`src/rtl/gcbp_pkg.sv`:
```
// Shared GCBP definitions: frame FSM encoding and BRAM geometry for the sub-image store.
package gcbp_pkg;

  typedef enum logic [1:0] {
    S_IDLE = 2'd0,
    S_FILL = 2'd1,
    S_FULL = 2'd2
  } gcbp_frame_state_e;

  localparam int GCBP_BRAM_WORD_W    = 128;
  localparam int GCBP_BRAM_DEPTH     = 512;
  localparam int GCBP_BRAM_ADDR_W    = $clog2(GCBP_BRAM_DEPTH);
  localparam int GCBP_DEFAULT_STRIDE = 128;

  function automatic int gcbp_slot_width(input int n);
    return (n < 2) ? 1 : $clog2(n);
  endfunction

endpackage

```
`src/rtl/gcbp_frame_ring_ctrl_if.sv`:
```
// Encoder/correlator-facing signal bundle of the frame ring controller.
interface gcbp_frame_ring_ctrl_if #(
  parameter int C_SLOT_WIDTH = 2,
  parameter int C_ADDR_WIDTH = 9,
  parameter int C_CNT_WIDTH  = 7
);
  logic                    i_valid_subimage_line;
  logic                    i_new_line;
  logic                    i_new_frame;
  logic                    i_corr_busy;
  logic [C_SLOT_WIDTH-1:0] o_next_slot;
  logic [C_SLOT_WIDTH-1:0] o_curr_slot;
  logic [C_SLOT_WIDTH-1:0] o_prev_slot;
  logic [C_ADDR_WIDTH-1:0] o_write_addr;
  logic                    o_write_en;
  logic [C_CNT_WIDTH-1:0]  o_line_cnt;
  logic [1:0]              o_frames_valid;
  logic                    o_frame_commit;
  logic                    o_frame_drop;

  modport master (
    output i_valid_subimage_line, i_new_line, i_new_frame, i_corr_busy,
    input  o_next_slot, o_curr_slot, o_prev_slot, o_write_addr, o_write_en,
           o_line_cnt, o_frames_valid, o_frame_commit, o_frame_drop
  );

  modport slave (
    input  i_valid_subimage_line, i_new_line, i_new_frame, i_corr_busy,
    output o_next_slot, o_curr_slot, o_prev_slot, o_write_addr, o_write_en,
           o_line_cnt, o_frames_valid, o_frame_commit, o_frame_drop
  );
endinterface

```
`src/rtl/gcbp_mod_ring_ptr.sv`:
```
// Mod-N slot pointer; exposes the write slot and the two slots committed before it.
module gcbp_mod_ring_ptr #(
  parameter int C_NUM_SLOTS  = 3,
  parameter int C_SLOT_WIDTH = 2
) (
  input  logic                    i_clk,
  input  logic                    i_resetn,
  input  logic                    i_inc,
  output logic [C_SLOT_WIDTH-1:0] o_next,
  output logic [C_SLOT_WIDTH-1:0] o_curr,
  output logic [C_SLOT_WIDTH-1:0] o_prev
);
  localparam logic [C_SLOT_WIDTH-1:0] LAST_SLOT   = C_SLOT_WIDTH'(C_NUM_SLOTS - 1);
  localparam logic [C_SLOT_WIDTH-1:0] SECOND_LAST = C_SLOT_WIDTH'(C_NUM_SLOTS - 2);

  logic [C_SLOT_WIDTH-1:0] w_ptr_q, w_ptr_d;

  always_comb begin
    w_ptr_d = w_ptr_q;
    if (i_inc) begin
      w_ptr_d = (w_ptr_q == LAST_SLOT) ? '0 : w_ptr_q + 1'b1;
    end
  end

  always_ff @(posedge i_clk or negedge i_resetn) begin
    if (!i_resetn) begin
      w_ptr_q <= '0;
    end else begin
      w_ptr_q <= w_ptr_d;
    end
  end

  // Explicit wrap cases so non-power-of-2 slot counts stay correct.
  assign o_next = w_ptr_q;
  assign o_curr = (w_ptr_q == '0) ? LAST_SLOT : w_ptr_q - 1'b1;
  assign o_prev = (w_ptr_q == '0)                  ? SECOND_LAST :
                  (w_ptr_q == C_SLOT_WIDTH'(1))    ? LAST_SLOT   :
                                                     w_ptr_q - C_SLOT_WIDTH'(2);
endmodule

```
`src/rtl/gcbp_frame_ring_ctrl.sv`:
```
// GCBP sub-image ring controller: counts lines into the write slot and rotates slots on complete frames.
module gcbp_frame_ring_ctrl
  import gcbp_pkg::*;
#(
  parameter int C_NUM_SLOTS          = 3,
  parameter int C_LINES_PER_SUBIMAGE = 64,
  parameter int C_SLOT_STRIDE        = GCBP_DEFAULT_STRIDE,
  parameter int C_ADDR_WIDTH         = GCBP_BRAM_ADDR_W
) (
  input  logic                  i_clk,
  input  logic                  i_resetn,
  gcbp_frame_ring_ctrl_if.slave bus
);
  localparam int C_SLOT_WIDTH   = gcbp_slot_width(C_NUM_SLOTS);
  localparam int C_CNT_WIDTH    = $clog2(C_LINES_PER_SUBIMAGE + 1);
  localparam int C_STRIDE_SHIFT = $clog2(C_SLOT_STRIDE);
  localparam logic [C_CNT_WIDTH-1:0] LINES_FULL = C_CNT_WIDTH'(C_LINES_PER_SUBIMAGE);

  gcbp_frame_state_e       state_q, state_d;
  logic [C_CNT_WIDTH-1:0]  line_cnt_q, line_cnt_d;
  logic [1:0]              frames_valid_q, frames_valid_d;
  logic                    commit_q, commit_d;
  logic                    drop_q, drop_d;
  logic                    ptr_inc;
  logic [C_SLOT_WIDTH-1:0] next_slot, curr_slot, prev_slot;

  gcbp_mod_ring_ptr #(
    .C_NUM_SLOTS  (C_NUM_SLOTS),
    .C_SLOT_WIDTH (C_SLOT_WIDTH)
  ) u_ring_ptr (
    .i_clk    (i_clk),
    .i_resetn (i_resetn),
    .i_inc    (ptr_inc),
    .o_next   (next_slot),
    .o_curr   (curr_slot),
    .o_prev   (prev_slot)
  );

  // A frame pulse outranks a coincident line pulse; that line is never counted.
  always_comb begin
    state_d        = state_q;
    line_cnt_d     = line_cnt_q;
    frames_valid_d = frames_valid_q;
    commit_d       = 1'b0;
    drop_d         = 1'b0;
    ptr_inc        = 1'b0;
    if (bus.i_new_frame) begin
      line_cnt_d = '0;
      state_d    = S_FILL;
      if (state_q == S_FULL && !bus.i_corr_busy) begin
        ptr_inc  = 1'b1;
        commit_d = 1'b1;
        if (frames_valid_q != 2'd2) begin
          frames_valid_d = frames_valid_q + 2'd1;
        end
      end else if (state_q != S_IDLE) begin
        drop_d = 1'b1;
      end
    end else if (bus.i_new_line && bus.i_valid_subimage_line && line_cnt_q != LINES_FULL) begin
      line_cnt_d = line_cnt_q + 1'b1;
      if (state_q == S_FILL && line_cnt_d == LINES_FULL) begin
        state_d = S_FULL;
      end
    end
  end

  always_ff @(posedge i_clk or negedge i_resetn) begin
    if (!i_resetn) begin
      state_q        <= S_IDLE;
      line_cnt_q     <= '0;
      frames_valid_q <= '0;
      commit_q       <= 1'b0;
      drop_q         <= 1'b0;
    end else begin
      state_q        <= state_d;
      line_cnt_q     <= line_cnt_d;
      frames_valid_q <= frames_valid_d;
      commit_q       <= commit_d;
      drop_q         <= drop_d;
    end
  end

  assign bus.o_next_slot    = next_slot;
  assign bus.o_curr_slot    = curr_slot;
  assign bus.o_prev_slot    = prev_slot;
  assign bus.o_write_addr   = (C_ADDR_WIDTH'(next_slot) << C_STRIDE_SHIFT) + C_ADDR_WIDTH'(line_cnt_q);
  assign bus.o_write_en     = bus.i_valid_subimage_line && (line_cnt_q != LINES_FULL);
  assign bus.o_line_cnt     = line_cnt_q;
  assign bus.o_frames_valid = frames_valid_q;
  assign bus.o_frame_commit = commit_q;
  assign bus.o_frame_drop   = drop_q;
endmodule

```
`src/flat_wrapper.sv`:
```
// flat-port wrapper written by rule: the top's interface ports become plain ports
module gcbp_frame_ring_ctrl_flat import gcbp_pkg::*;
#(
  parameter int C_NUM_SLOTS          = 3,
  parameter int C_LINES_PER_SUBIMAGE = 64,
  parameter int C_SLOT_STRIDE        = GCBP_DEFAULT_STRIDE,
  parameter int C_ADDR_WIDTH         = GCBP_BRAM_ADDR_W
)
  (i_clk, i_resetn, bus_i_valid_subimage_line, bus_i_new_line, bus_i_new_frame, bus_i_corr_busy, bus_o_next_slot, bus_o_curr_slot, bus_o_prev_slot, bus_o_write_addr, bus_o_write_en, bus_o_line_cnt, bus_o_frames_valid, bus_o_frame_commit, bus_o_frame_drop);
  gcbp_frame_ring_ctrl_if #(.C_SLOT_WIDTH(2), .C_ADDR_WIDTH(C_ADDR_WIDTH), .C_CNT_WIDTH(7)) bus_i ();
  input  logic i_clk;
  input  logic i_resetn;
  input wire logic [$bits(bus_i.i_valid_subimage_line)-1:0] bus_i_valid_subimage_line;
  input wire logic [$bits(bus_i.i_new_line)-1:0] bus_i_new_line;
  input wire logic [$bits(bus_i.i_new_frame)-1:0] bus_i_new_frame;
  input wire logic [$bits(bus_i.i_corr_busy)-1:0] bus_i_corr_busy;
  output wire logic [$bits(bus_i.o_next_slot)-1:0] bus_o_next_slot;
  output wire logic [$bits(bus_i.o_curr_slot)-1:0] bus_o_curr_slot;
  output wire logic [$bits(bus_i.o_prev_slot)-1:0] bus_o_prev_slot;
  output wire logic [$bits(bus_i.o_write_addr)-1:0] bus_o_write_addr;
  output wire logic [$bits(bus_i.o_write_en)-1:0] bus_o_write_en;
  output wire logic [$bits(bus_i.o_line_cnt)-1:0] bus_o_line_cnt;
  output wire logic [$bits(bus_i.o_frames_valid)-1:0] bus_o_frames_valid;
  output wire logic [$bits(bus_i.o_frame_commit)-1:0] bus_o_frame_commit;
  output wire logic [$bits(bus_i.o_frame_drop)-1:0] bus_o_frame_drop;
  assign bus_i.i_valid_subimage_line = bus_i_valid_subimage_line;
  assign bus_i.i_new_line = bus_i_new_line;
  assign bus_i.i_new_frame = bus_i_new_frame;
  assign bus_i.i_corr_busy = bus_i_corr_busy;
  assign bus_o_next_slot = bus_i.o_next_slot;
  assign bus_o_curr_slot = bus_i.o_curr_slot;
  assign bus_o_prev_slot = bus_i.o_prev_slot;
  assign bus_o_write_addr = bus_i.o_write_addr;
  assign bus_o_write_en = bus_i.o_write_en;
  assign bus_o_line_cnt = bus_i.o_line_cnt;
  assign bus_o_frames_valid = bus_i.o_frames_valid;
  assign bus_o_frame_commit = bus_i.o_frame_commit;
  assign bus_o_frame_drop = bus_i.o_frame_drop;
  gcbp_frame_ring_ctrl #(.C_NUM_SLOTS(C_NUM_SLOTS), .C_LINES_PER_SUBIMAGE(C_LINES_PER_SUBIMAGE), .C_SLOT_STRIDE(C_SLOT_STRIDE), .C_ADDR_WIDTH(C_ADDR_WIDTH)) u_core (.i_clk(i_clk), .i_resetn(i_resetn), .bus(bus_i));
endmodule
```
`config.mk`:
```
export PLATFORM = asap7
export DESIGN_NAME = gcbp_frame_ring_ctrl_flat
export DESIGN_NICKNAME = d
export VERILOG_FILES = /design/src/rtl/gcbp_pkg.sv /design/src/rtl/gcbp_frame_ring_ctrl_if.sv /design/src/rtl/gcbp_mod_ring_ptr.sv /design/src/rtl/gcbp_frame_ring_ctrl.sv /design/src/flat_wrapper.sv
export SDC_FILE = /design/constraint.sdc
export NUM_CORES = 1
export LEC_CHECK = 0
export ABC_AREA = 1
export BUFFER_PORTS_ARGS = -buffer_cell BUFx2_ASAP7_75t_R
export CAP_MARGIN = 20
export CELL_PAD_IN_SITES_DETAIL_PLACEMENT = 2
export CELL_PAD_IN_SITES_GLOBAL_PLACEMENT = 2
export CORE_MARGIN = 2
export CORE_UTILIZATION = 35
export CORNER = BC
export CTS_CLUSTER_SIZE = 20
export DETAILED_ROUTE_END_ITERATION = 6
export GPL_ROUTABILITY_DRIVEN = 0
export PLACE_DENSITY_LB_ADDON = 0.1
export SYNTH_ARGS = -nofsm -noshare
export SYNTH_HDL_FRONTEND = slang
export SYNTH_SLANG_ARGS = --single-unit
export TNS_END_PERCENT = 1
```
`constraint.sdc`:
```
# times in ps, capacitances in fF
create_clock -name i_clk -period 285 [get_ports i_clk]
set_clock_uncertainty 5 [all_clocks]
set_input_delay 28.5 -clock i_clk [delete_from_list [all_inputs] [get_ports i_clk]]
set_output_delay 28.5 -clock i_clk [all_outputs]
set_load 1 [all_outputs]
```
After elaboration in Yosys (flattened, before gate mapping)
Cells that the tools add are included.

Register bits after elaboration: 15. Input bits: 6. Output and inout port bits: 27.

$add $sub $neg: 6. Eq/ne operators: 7. Mux-type cells: 14. Reductions and logical operators: 12.

Operator list (count): 2-bit 2-to-1 mux (7); 7-bit 2-to-1 mux (2); 9-bit by 7-bit adder with 9-bit output (1); 7-bit by 1-bit adder with 7-bit output, second input constant (1); 7-bit == test, second input constant (1); 7-bit != test, second input constant (1); 2-bit nonzero test (3); 1-bit logical AND (5); 1-bit 2-to-1 mux (5); 2-bit by 1-bit adder with 2-bit output, second input constant (2); 2-bit by 1-bit == test with 1-bit output, second input constant (2); 2-bit == test, second input constant (2); 3-bit AND reduction (1); 2-bit zero test (1); 2-bit != test, second input constant (1); 2-bit AND reduction (1); 2-bit by 1-bit subtractor with 2-bit output, second input constant (1); 2-bit subtractor, second input constant (1); 1-bit zero test (1).

Longest topological paths before layout
Gate-level depths: netlist (run 1).

Word-level depth: 6. Gate-level depth with buffers: 7. Depth with buffers taken out: 6.

Hierarchy
From an unflattened synthesis (run 1), not the netlist that was laid out.

Cells, all modules: 134. Area, all modules: 16.315 um2.

By module, submodules not included: gcbp_frame_ring_ctrl (times used 1, cells each 118, area each 14.259 um2, seq. area each 4.928 um2); gcbp_mod_ring_ptr (times used 1, cells each 16, area each 2.056 um2, seq. area each 0.758 um2).

Worst setup path before layout (run 1)
No wires, ideal clock.

Kind: register -> register. Start point: register u_core.line_cnt_q[0] (netlist: u_core.bus.o_line_cnt[0]). End point: register u_core.line_cnt_q[5] (netlist: u_core.bus.o_line_cnt[5]). Library setup time: 15.1 ps. Data arrival time: 156.0 ps. Required time: 264.9 ps. Path slack: 108.9 ps. Stages on the path, launching flop included: 7. Path buffers: 1. Clock period less this slack: 176.1 ps. Path through: DFFASRHQNx1 -> NAND2x2 -> NOR2x1 -> AOI21x1 -> AOI21x1 -> BUFx12f -> OAI21x1.

Cells in the longest elaborated chain, start to end: 3. Elaborated cells between the ends (all ways): 6.

RTL lines: from (decl) (line gcbp_frame_ring_ctrl.sv:20) `logic [C_CNT_WIDTH-1:0] line_cnt_q, line_cnt_d;`; from (signal assigned) (line gcbp_frame_ring_ctrl.sv:76) `line_cnt_q <= line_cnt_d;`; 7-bit by 1-bit adder with 7-bit output / 7-bit != test (equally long branches) (line gcbp_frame_ring_ctrl.sv:60, gcbp_frame_ring_ctrl.sv:59); 7-bit 2-to-1 mux / 1-bit logical AND (equally long branches) (line gcbp_frame_ring_ctrl.sv:59) `end else if (bus.i_new_line && bus.i_valid_subimage_line && line_cnt_q != LINES_FULL) begin`; 7-bit 2-to-1 mux / 2-bit nonzero test (equally long branches).

Several ways; a longest one is shown, not always the timed one. The select of a mux whose other input is x is not followed. A chain may end at the register's enable or synchronous reset.

Worst setup path after layout (run 1)
Start point: register u_core.line_cnt_q[0] (netlist: u_core.bus.o_line_cnt[0]). End point: output port bus_o_write_en.

Cells in the longest elaborated chain, start to end: 2.

RTL lines: 7-bit != test (line gcbp_frame_ring_ctrl.sv:87) `assign bus.o_write_en = bus.i_valid_subimage_line && (line_cnt_q != LINES_FULL);`; 1-bit logical AND (line gcbp_frame_ring_ctrl.sv:87); to (decl) (line flat_wrapper.sv:21) `output wire logic [$bits(bus_i.o_write_en)-1:0] bus_o_write_en;`.

No other way between the ends.

==> flow_summary.json, run 1 <==
{
  "layoutNonFillerInstCount": 200,
  "unrepaired_setup_endpoints_after_global_routing": "false",
  "ys_seq_elements": 15,
  "post_cts_resized": 0,
  "critical_path.max_fanout": 5,
  "die_width_um": 10.5,
  "number_of_iterations_in_the_first_detailed_routing_pass": 2,
  "powerDensity_mw_per_mm2": 8580,
  "worstHoldPathType": "input pin to async pin",
  "placement_rows": 23,
  "synth_area_leader_cell": "DFFASRHQNx1_ASAP7_75t_R",
  "buf_inv_on_cp": 1,
  "synth_top_cells_by_area": "DFFASRHQNx1_ASAP7_75t_R 39%, OAI21x1_ASAP7_75t_R 7.9%, NAND2x1_ASAP7_75t_R 7.7%, NOR2x1_ASAP7_75t_R 7.1%, BUFx2_ASAP7_75t_R 6.0%",
  "cpLargestDelayFamily": "flip-flops",
  "worst_r2r_startpoint": "u_core.bus.o_line_cnt[0]$_DFFE_PN0P_",
  "yosys.cell_count.top_type": "INVx1_ASAP7_75t_R",
  "cts.repair_timing.setup_buffer_count": 0,
  "critical_path_arrival_ps": 163,
  "insertion_delay_ps": 33,
  "slew_headroom": 0.822,
  "synthesis.area_um2": 14.7,
  "fin_nets": 161,
  "timing.reg2reg.setup_slack_ps": 97,
  "dp_hpwl_um": 290,
  "detailroute.wirelength.m3_um": 166,
  "finalHoldViolCount": 0,
  "static-leakage-power_uw": 0.00956,
  "finalWorstPathRequiredPeriod_ps": 196,
  "layout-area-overhead-vs-synth_pct": 26.8,
  "fin_setup_tns_ps": 0,
  "fmax_mhz": 5100,
  "groute.usage.overall": 0.0386,
  "synth_adder_area_share": 0,
  "cap_violations": 0,
  "final_min_period_over_clock_period": 0.688,
  "antenna_cells_inserted": 0,
  "cts.sinks": 15,
  "yosys.area_share.simple": 0.283,
  "route.final.wire_length_um": 340,
  "crit_path_start_kind": "register",
  "core_area_um2": 39.6,
  "placement.io_buffers": 32,
  "cts_tree": "built",
  "final_layout_size_suffix_gt1_frac": 0.325,
  "first_global_vias": 1053,
  "synthDistinctLibCells": 21,
  "design.die.area_um2": 110,
  "start_util": 0.371,
  "timing.hold.ws_ps": 5.24,
  "preCtsSetupSlack_ps": 103,
  "total_number_of_yosys_warnings": 1,
  "area.sequential_um2": 5.69,
  "synth_compound_area_frac": 0.167,
  "synth-xor-area-share": 0.0218,
  "drt_iter0_markers": 8,
  "critical-path-slowest-cell": "DFFASRHQNx1_ASAP7_75t_R",
  "grt-ovfl-total": 0,
  "timing.setup.critical_path_class": "register to output pin",
  "buffers_from_clock_root_to_sink_at_most": 2,
  "synth_comb_area_leader": "simple AND/OR/NAND/NOR gates",
  "finish.utilization": 0.471,
  "final.setup.worst_slack_ps": 89.0,
  "critPathMaxStageDelay_ps": 62,
  "slew_viols_final": 0,
  "status": "finished clean",
  "m4RoutedLength_um": 26,
  "worst_ep_required_time_ps": 252,
  "detail_route.wirelength.m2_um": 134,
  "area_of_the_multi_input_gates_um2": 6.93,
  "synth.yosys.seq_area_share": 0.387,
  "wl_per_cell_um": 1.70,
  "h-tree-depth": 1,
  "synth.top_cell.area_share": 0.387,
  "numCtsBuffers": 3,
  "filler_cell_count_in_the_final_layout": 305,
  "worstPathCellList": "NAND2x2 > NOR2x1 > AOI21x1 > BUFx2",
  "wire_length_of_the_first_global_routing_pass_um": 546,
  "cp-startpoint": "u_core.bus.o_line_cnt[0]$_DFFE_PN0P_",
  "end_kind": "output pin",
  "synthCells": 115,
  "synth_common_cells": "19 x INVx1_ASAP7_75t_R, 15 x DFFASRHQNx1_ASAP7_75t_R, 13 x NAND2x1_ASAP7_75t_R, 12 x BUFx2_ASAP7_75t_R, 12 x NOR2x1_ASAP7_75t_R",
  "design.portCount": 33,
  "final-setup-viol-count": 0,
  "vias": 1042,
  "top_ff_cell_synth": "DFFASRHQNx1_ASAP7_75t_R",
  "power.ir.vdd_worst_mv": 2.32,
  "syn-mean-instance-area_um2": 0.128,
  "detail_route.vias_per_cell": 5.21,
  "clk_transition_reported_paths_ps": 22,
  "largest_net_degree_at_the_start_of_global_routing": 16,
  "place_inst": 195,
  "drt.antenna.violating_nets": 0,
  "max_slew.worst_pin.slew_ps": 56.9,
  "synth-async-reset-ratio": 1.00,
  "route.detailed.drc": 0,
  "clock-root-buffer": "BUFx2_ASAP7_75t_R",
  "die_height_um": 10.5
}
## cells by family after synthesis
family,after synthesis
buffers and inverters,33
flip-flops,15
XOR/XNOR,2
other,1
AO/OA/AOI/OAI,22
AND/OR/NAND/NOR,42
## through the flow
stage          total power [uW]  area, um2
3_5_place_dp               95.4       18.1
4_1_cts                     161       18.6
3_3_place_gp               92.8       17.8
6_report                    160       18.6
5_1_grt                     164       18.6
2_1_floorplan              85.4       15.3
## where the power goes
group / switching (uW) / leakage, uW / internal [uW]
registers: 4.66 / 0.00163 / 54.5
logic: 20.7 / 0.00758 / 13.6
clock network: 28.3 / 0.000359 / 37.9
total: 53.7 / 0.00956 / 106
## metal layers
| metal | vias to the layer above | GRT usage | share of wire |
|---|---|---|---|
| M7 | - | 0 | 0 |
| M6 | 0 | 0 | 0 |
| M5 | 0 | 0.0116 | 0.035 |
| M4 | 18 | 0.0204 | 0.076 |
| M3 | 39 | 0.0795 | 0.49 |
| M2 | 578 | 0.0759 | 0.39 |
| M1 | 407 | - | - |
## worst paths after layout
path / endpoint / cells past startpoint
setup / recovery: bus_o_write_en / 4
hold / removal: u_core.bus.o_frame_commit$_DFF_PN0_ / 2
setup reg to reg: u_core.bus.o_line_cnt[4]$_DFFE_PN0P_ / 6
hold reg to reg: u_core.state_q[0]$_DFFE_PN0P_ / 3
max in group asynchronous: u_core.bus.o_line_cnt[2]$_DFFE_PN0P_ / 2
min in group i_clk: u_core.bus.o_frame_drop$_DFF_PN0_ / 2
## placed cells by master (no fill, tap or decap), types with 2 or more instances in the layout
master / n
NAND2x2_ASAP7_75t_R: 4
DFFASRHQNx1_ASAP7_75t_R: 15
NOR2x1_ASAP7_75t_R: 12
AND3x1_ASAP7_75t_R: 3
NAND3x1_ASAP7_75t_R: 2
TIEHIx1_ASAP7_75t_R: 15
AOI21x1_ASAP7_75t_R: 3
INVx1_ASAP7_75t_R: 19
AND2x2_ASAP7_75t_R: 4
NAND2x1_ASAP7_75t_R: 13
OAI21x1_ASAP7_75t_R: 10
BUFx2_ASAP7_75t_R: 36
XOR2x2_ASAP7_75t_R: 2
AO21x1_ASAP7_75t_R: 8
## worst reg2reg max path: stages (launching register included)
cell,delay [ps]
DFFASRHQNx1_ASAP7_75t_R,62
NAND2x2_ASAP7_75t_R,19
NOR2x1_ASAP7_75t_R,12
AOI21x1_ASAP7_75t_R,18
AOI21x1_ASAP7_75t_R,20
BUFx12f_ASAP7_75t_R,21
OAI21x1_ASAP7_75t_R,19
## layout make-up
| type | count | area share |
|---|---|---|
| inverter | 20 | 0.0478 |
| tap | 46 | 0.0720 |
| timing repair buffer | 34 | 0.143 |
| tie | 15 | 0.0352 |
| clock buffer | 4 | 0.0243 |
| sequential | 15 | 0.305 |
| multi-input combinational | 66 | 0.372 |
## sequential cells by signal, indices dropped and copies added (netlist names)
register                   count
u_core.state_q                 2
u_core.bus.o_frame_drop        1
u_core.bus.o_frame_commit      1
u_core.bus.o_frames_valid      2
u_core.u_ring_ptr.o_next       2
u_core.bus.o_line_cnt          7
## timing repair
action | CTS | global route
hold buffers | 1 | 0
endpoints found under the hold margin | 15 | 0
setup endpoints to repair | 0 | 0
Power figures use the tool's default switching activity.
==> inputs of run 2 (changes only) <==
Settings changed: CORE_UTILIZATION 35 to 29.
Clock period 285 ps to 180 ps, I/O delays scaled along.
==> run 2 against run 1 <==
  * Final cell count rose by 7.0%
  * First-iteration DRC count is 100% higher
  * Via count up 3.5%
  * Clock-buffer cell count stayed put
  * Critical path depth stayed put
  * Flip-flop and latch count is the same
  * Cell area rose by 4.6%
  * Power grew 61%
  * Critical endpoint unchanged
  * Sequential power increased by 53%
  * Clock power grew 59%
==> flow_summary.json, run 2 (synthesized netlist as in run 1, its figures left out) <==
{
  "clockPowerShare": 0.406,
  "critical_path_arrival_ps": 147,
  "critical_path.max_fanout": 4,
  "grt-ovfl-total": 0,
  "groute.usage.overall": 0.0366,
  "status": "finished clean",
  "die_height_um": 11.1,
  "unrepaired_setup_endpoints_after_global_routing": "false",
  "static-leakage-power_uw": 0.0106,
  "placement_rows": 25,
  "final_layout_size_suffix_gt1_frac": 0.372,
  "first_global_vias": 1134,
  "wl_per_cell_um": 1.64,
  "largest_register_ffs": 7,
  "die_width_um": 11.1,
  "fin_setup_tns_ps": 0,
  "preCtsSetupSlack_ps": 12.1,
  "number_of_iterations_in_the_first_detailed_routing_pass": 2,
  "worstHoldPathType": "input pin to register",
  "numCtsBuffers": 3,
  "fmax_mhz": 5890,
  "final-setup-viol-count": 0,
  "layout_commonest_cell": "BUFx2_ASAP7_75t_R",
  "finish.utilization": 0.411,
  "route.detailed.drc": 0,
  "pwr-share-comb": 0.242,
  "insertion_delay_ps": 32,
  "finalWorstPathRequiredPeriod_ps": 170,
  "cts_tree": "built",
  "most_frequent_cells_in_the_layout": "38 x BUFx2_ASAP7_75t_R, 18 x INVx1_ASAP7_75t_R, 15 x DFFASRHQNx1_ASAP7_75t_R, 15 x TIEHIx1_ASAP7_75t_R, 13 x NAND2x1_ASAP7_75t_R",
  "core_area_um2": 47.4,
  "cap_violations": 0,
  "end_kind": "output pin",
  "finalHoldViolCount": 0,
  "dp_hpwl_um": 292,
  "power.net_switching_uw": 85.9,
  "crit_path_start_kind": "register",
  "drt.antenna.violating_nets": 0,
  "design.die.area_um2": 124,
  "detail_route.vias_per_cell": 5.04,
  "fin_nets": 171,
  "slew_viols_final": 0,
  "h-tree-depth": 1,
  "detail_route.wirelength.m2_um": 136,
  "slew_headroom": 0.822,
  "dpl-instance-area_um2": 18.5,
  "final_min_period_over_clock_period": 0.943,
  "cts.sinks": 15,
  "clock-root-buffer": "BUFx2_ASAP7_75t_R",
  "power.ir.vdd_worst_mv": 2.54,
  "sw_frac": 0.334,
  "max_slew.worst_pin.slew_ps": 57.1,
  "timing.setup.critical_path_class": "register to output pin",
  "internal_power_uw": 172,
  "powerDensity_mw_per_mm2": 13200,
  "route.final.wire_length_um": 351,
  "wire_length_of_the_first_global_routing_pass_um": 579,
  "buffers_from_clock_root_to_sink_at_most": 2,
  "detailroute.wirelength.m3_um": 165,
  "layout-area-overhead-vs-synth_pct": 32.7,
  "post_layout_inst_area_um2": 19.5,
  "design.portCount": 33,
  "largest_net_degree_at_the_start_of_global_routing": 16,
  "placement.io_buffers": 32,
  "worst_ep_required_time_ps": 157,
  "start_util": 0.310,
  "p_seq_frac": 0.353,
  "clk_transition_reported_paths_ps": 22,
  "antenna_cells_inserted": 0,
  "final.setup.worst_slack_ps": 10.3,
  "vias": 1078,
  "drt_iter0_markers": 16,
  "m4RoutedLength_um": 29
}
-- run 2: path summary, 6_finish.rpt --
| path | start | endpoint | slack, ps | cells past startpoint |
|---|---|---|---|---|
| max in group asynchronous | i_resetn | u_core.bus.o_frames_valid[1]$_DFFE_PN0P_ | 152 | 3 |
| min in group asynchronous | i_resetn | u_core.bus.o_line_cnt[6]$_DFFE_PN0P_ | 6 | 3 |
| hold reg to reg | u_core.state_q[0]$_DFFE_PN0P_ | u_core.state_q[0]$_DFFE_PN0P_ | 48 | 3 |
| hold / removal | bus_i_new_line | u_core.state_q[0]$_DFFE_PN0P_ | 3 | 4 |
| setup / recovery | u_core.bus.o_line_cnt[3]$_DFFE_PN0P_ | bus_o_write_en | 10 | 4 |
| setup reg to reg | u_core.bus.o_line_cnt[1]$_DFFE_PN0P_ | u_core.bus.o_line_cnt[4]$_DFFE_PN0P_ | 12 | 6 |
-- run 2: area by class of cell --
| type | instances | area [um2] |
|---|---|---|
| multi-input combinational | 66 | 6.93 |
| inverter | 20 | 0.904 |
| sequential | 15 | 5.69 |
| fill | 332 | 27.9 |
| tie | 15 | 0.656 |
| tap | 50 | 1.46 |
| clock buffer | 4 | 0.452 |
| timing repair buffer | 44 | 3.40 |
-- run 2: power by group through the flow --
stage / registers, uW / logic (uW) / clock network (uW)
detailed placement: 95.6 / 56.7 / 0
global placement: 95.5 / 56.1 / 0
CTS: 90.9 / 62.8 / 106
finish: 90.8 / 62.2 / 105
floorplan: 95.5 / 39.7 / 0
global route: 91.2 / 66.8 / 110
-- run 2: worst max-delay path, stage by stage, from the launching register on --
cell and delay [ps]:
DFFASRHQNx1_ASAP7_75t_R 51, NAND2x1_ASAP7_75t_R 16, NOR2x1_ASAP7_75t_R 10, AOI21x1_ASAP7_75t_R 18, BUFx2_ASAP7_75t_R 19
-- run 2: timing repair --
| action | in CTS | in global routing |
|---|---|---|
| setup buffers | 3 | 1 |
| hold buffers | 2 | 1 |
| pin swaps | 1 | 0 |
| resized for setup | 0 | 1 |
| hold endpoints to repair | 15 | 1 |
| endpoints found under the setup margin | 1 | 3 |
-- run 2: layer usage --
layer  vias up  GRT usage  share of wire
M7           -          0              0
M6           0          0              0
M5           2     0.0133          0.054
M4          21     0.0198          0.083
M3          40     0.0707           0.47
M2         588     0.0745           0.39
M1         427          -              -
-- run 2: per-stage QoR --
| step | hold slack (ps) | instances | total power [uW] |
|---|---|---|---|
| 3_3_place_gp | 19.5 | 204 | 152 |
| 3_5_place_dp | 19.3 | 204 | 152 |
| 2_1_floorplan | -3.90 | 129 | 135 |
| 4_1_cts | 0.782 | 212 | 260 |
| 6_report | 2.79 | 214 | 258 |
| 5_1_grt | 3.04 | 214 | 268 |
==> inputs of run 3 (changes only) <==
Settings changed: CELL_PAD_IN_SITES_DETAIL_PLACEMENT 2 to 0, CELL_PAD_IN_SITES_GLOBAL_PLACEMENT 2 to 1, CORE_UTILIZATION 29 to 36, HOLD_SLACK_MARGIN set to 6.0.
==> run 3 against run 2 <==
  * Via count grew 0.74%
  * Sequential share of layout area shrank 0.17 points
  * Sequential power is essentially flat
  * Combinational power grew 6.4%
  * Global-route usage shrank 0.072 points
  * Clock-buffer cell count is the same
  * Critical path type unchanged
  * Worst setup slack lost 3.9 ps
  * Worst hold slack gained 3.4 ps
  * Final cell count is the same
  * Wire length shrank 15%
  * Cell area grew 0.60%
==> flow_summary.json, run 3 (synthesized netlist as in run 1, its figures left out) <==
{
  "start_util": 0.374,
  "critical_path.max_fanout": 4,
  "preCtsSetupSlack_ps": 6.45,
  "finalHoldViolCount": 0,
  "end_kind": "output pin",
  "vias": 1086,
  "slew_headroom": 0.822,
  "worst_r2r_startpoint": "u_core.bus.o_line_cnt[1]$_DFFE_PN0P_",
  "filler_cell_count_in_the_final_layout": 241,
  "dp_hpwl_um": 245,
  "static-leakage-power_uw": 0.0106,
  "sw_frac": 0.323,
  "unrepaired_setup_endpoints_after_global_routing": "false",
  "cap_violations": 0,
  "internal_power_uw": 176,
  "post_cts_resized": 0,
  "grt-ovfl-total": 0,
  "design.die.area_um2": 108,
  "fmax_mhz": 5760,
  "h-tree-depth": 1,
  "largest_register_ffs": 7,
  "clk_transition_reported_paths_ps": 20,
  "dpl-instance-area_um2": 18.4,
  "finalWorstPathRequiredPeriod_ps": 174,
  "power.ir.vdd_worst_mv": 4.11,
  "layout_commonest_cell": "BUFx2_ASAP7_75t_R",
  "design.portCount": 33,
  "power.net_switching_uw": 83.6,
  "powerDensity_mw_per_mm2": 13200,
  "p_seq_frac": 0.351,
  "crit_path_start_kind": "register",
  "buffers_from_clock_root_to_sink_at_most": 2,
  "layout-area-overhead-vs-synth_pct": 33.5,
  "final.setup.worst_slack_ps": 6.39,
  "area.sequential_um2": 5.69,
  "route.detailed.drc": 0,
  "fin_setup_tns_ps": 0,
  "slew_viols_final": 0,
  "placement_rows": 23,
  "cts_tree": "built",
  "core_area_um2": 39.2,
  "status": "finished clean",
  "drt.antenna.violating_nets": 0,
  "die_width_um": 10.4,
  "area_of_the_multi_input_gates_um2": 6.93,
  "place_inst": 200,
  "finish.utilization": 0.499,
  "drt_iter0_markers": 11,
  "antenna_cells_inserted": 0,
  "groute.usage.overall": 0.0359,
  "detail_route.vias_per_cell": 5.07,
  "cp-startpoint": "u_core.bus.o_line_cnt[4]$_DFFE_PN0P_",
  "most_frequent_cells_in_the_layout": "41 x BUFx2_ASAP7_75t_R, 19 x INVx1_ASAP7_75t_R, 15 x DFFASRHQNx1_ASAP7_75t_R, 15 x TIEHIx1_ASAP7_75t_R, 13 x NAND2x1_ASAP7_75t_R",
  "number_of_iterations_in_the_first_detailed_routing_pass": 2,
  "pwr-share-comb": 0.255,
  "clock-root-buffer": "BUFx2_ASAP7_75t_R",
  "final_min_period_over_clock_period": 0.965,
  "timing.setup.critical_path_class": "register to output pin",
  "clockPowerShare": 0.394,
  "largest_net_degree_at_the_start_of_global_routing": 16,
  "critical_path_arrival_ps": 151,
  "numCtsBuffers": 3,
  "layoutNonFillerInstCount": 214,
  "route.final.wire_length_um": 300,
  "wl_per_cell_um": 1.40,
  "final_layout_size_suffix_gt1_frac": 0.381,
  "first_global_vias": 1100,
  "fin_nets": 175,
  "worst_ep_required_time_ps": 157,
  "insertion_delay_ps": 32,
  "final-setup-viol-count": 0,
  "post_layout_inst_area_um2": 19.6,
  "placement.io_buffers": 32,
  "cts.sinks": 15,
  "max_slew.worst_pin.slew_ps": 57.0,
  "worstHoldPathType": "input pin to async pin",
  "die_height_um": 10.4,
  "wire_length_of_the_first_global_routing_pass_um": 507
}
-- run 3: cell types whose count changed in the layout (fill, tap and decap cells not counted), sizes merged --
cell,change
BUF,+4
-- run 3: worst paths after layout --
kind	to	slack [ps]	cells past startpoint
setup reg to reg	u_core.bus.o_line_cnt[4]$_DFFE_PN0P_	10	6
hold reg to reg	u_core.state_q[0]$_DFFE_PN0P_	46	3
max in group asynchronous	u_core.u_ring_ptr.o_next[0]$_DFFE_PN0P_	151	3
min in group i_clk	u_core.state_q[0]$_DFFE_PN0P_	14	5
hold / removal	u_core.state_q[1]$_DFFE_PN0P_	6	3
setup / recovery	bus_o_write_en	6	4
-- run 3: cell type report --
class	count	area share
Multi-Input combinational cell	66	0.353
Sequential cell	15	0.290
Tie cell	15	0.0335
Clock buffer	4	0.0231
Tap cell	46	0.0685
Timing Repair Buffer	48	0.186
Inverter	20	0.0454
-- run 3: repair_timing --
| action | in CTS | in global routing |
|---|---|---|
| pin swaps | 0 | 0 |
| hold buffers | 6 | 0 |
| endpoints found under the hold margin | 21 | 0 |
| endpoints found under the setup margin | 1 | 1 |
| setup buffers | 2 | 2 |
-- run 3: power by group through the flow --
stage	Clock, uW	Combinational (uW)	Sequential, uW
2_1_floorplan	0	39.7	95.5
5_1_grt	107	70.7	91.2
6_report	102	66.2	91.0
3_3_place_gp	0	55.2	95.2
4_1_cts	105	62.7	91.5
3_5_place_dp	0	55.2	95.4
-- run 3: worst max-delay path: stages, from the launching register on --
cell and delay (ps):
DFFASRHQNx1_ASAP7_75t_R 53, NAND2x1_ASAP7_75t_R 16, NOR2x1_ASAP7_75t_R 11, AOI21x1_ASAP7_75t_R 19
BUFx2_ASAP7_75t_R 19
-- run 3: per-layer routing --
layer  vias up  global-route usage  routed length (um)
M3          41              0.0729                 152
M6           0                   0                   0
M5           0              0.0148                  12
M4          25              0.0133                  15
M7           -                   0                   0
M1         435                   -                   -
M2         585              0.0727                 118
-- run 3: stage by stage --
| step | hold slack [ps] | power (uW) |
|---|---|---|
| 2_1_floorplan | -3.90 | 135 |
| 3_3_place_gp | 19.3 | 150 |
| 3_5_place_dp | 19.6 | 151 |
| 4_1_cts | 6.49 | 259 |
| 5_1_grt | 6.64 | 269 |
| 6_report | 6.23 | 259 |
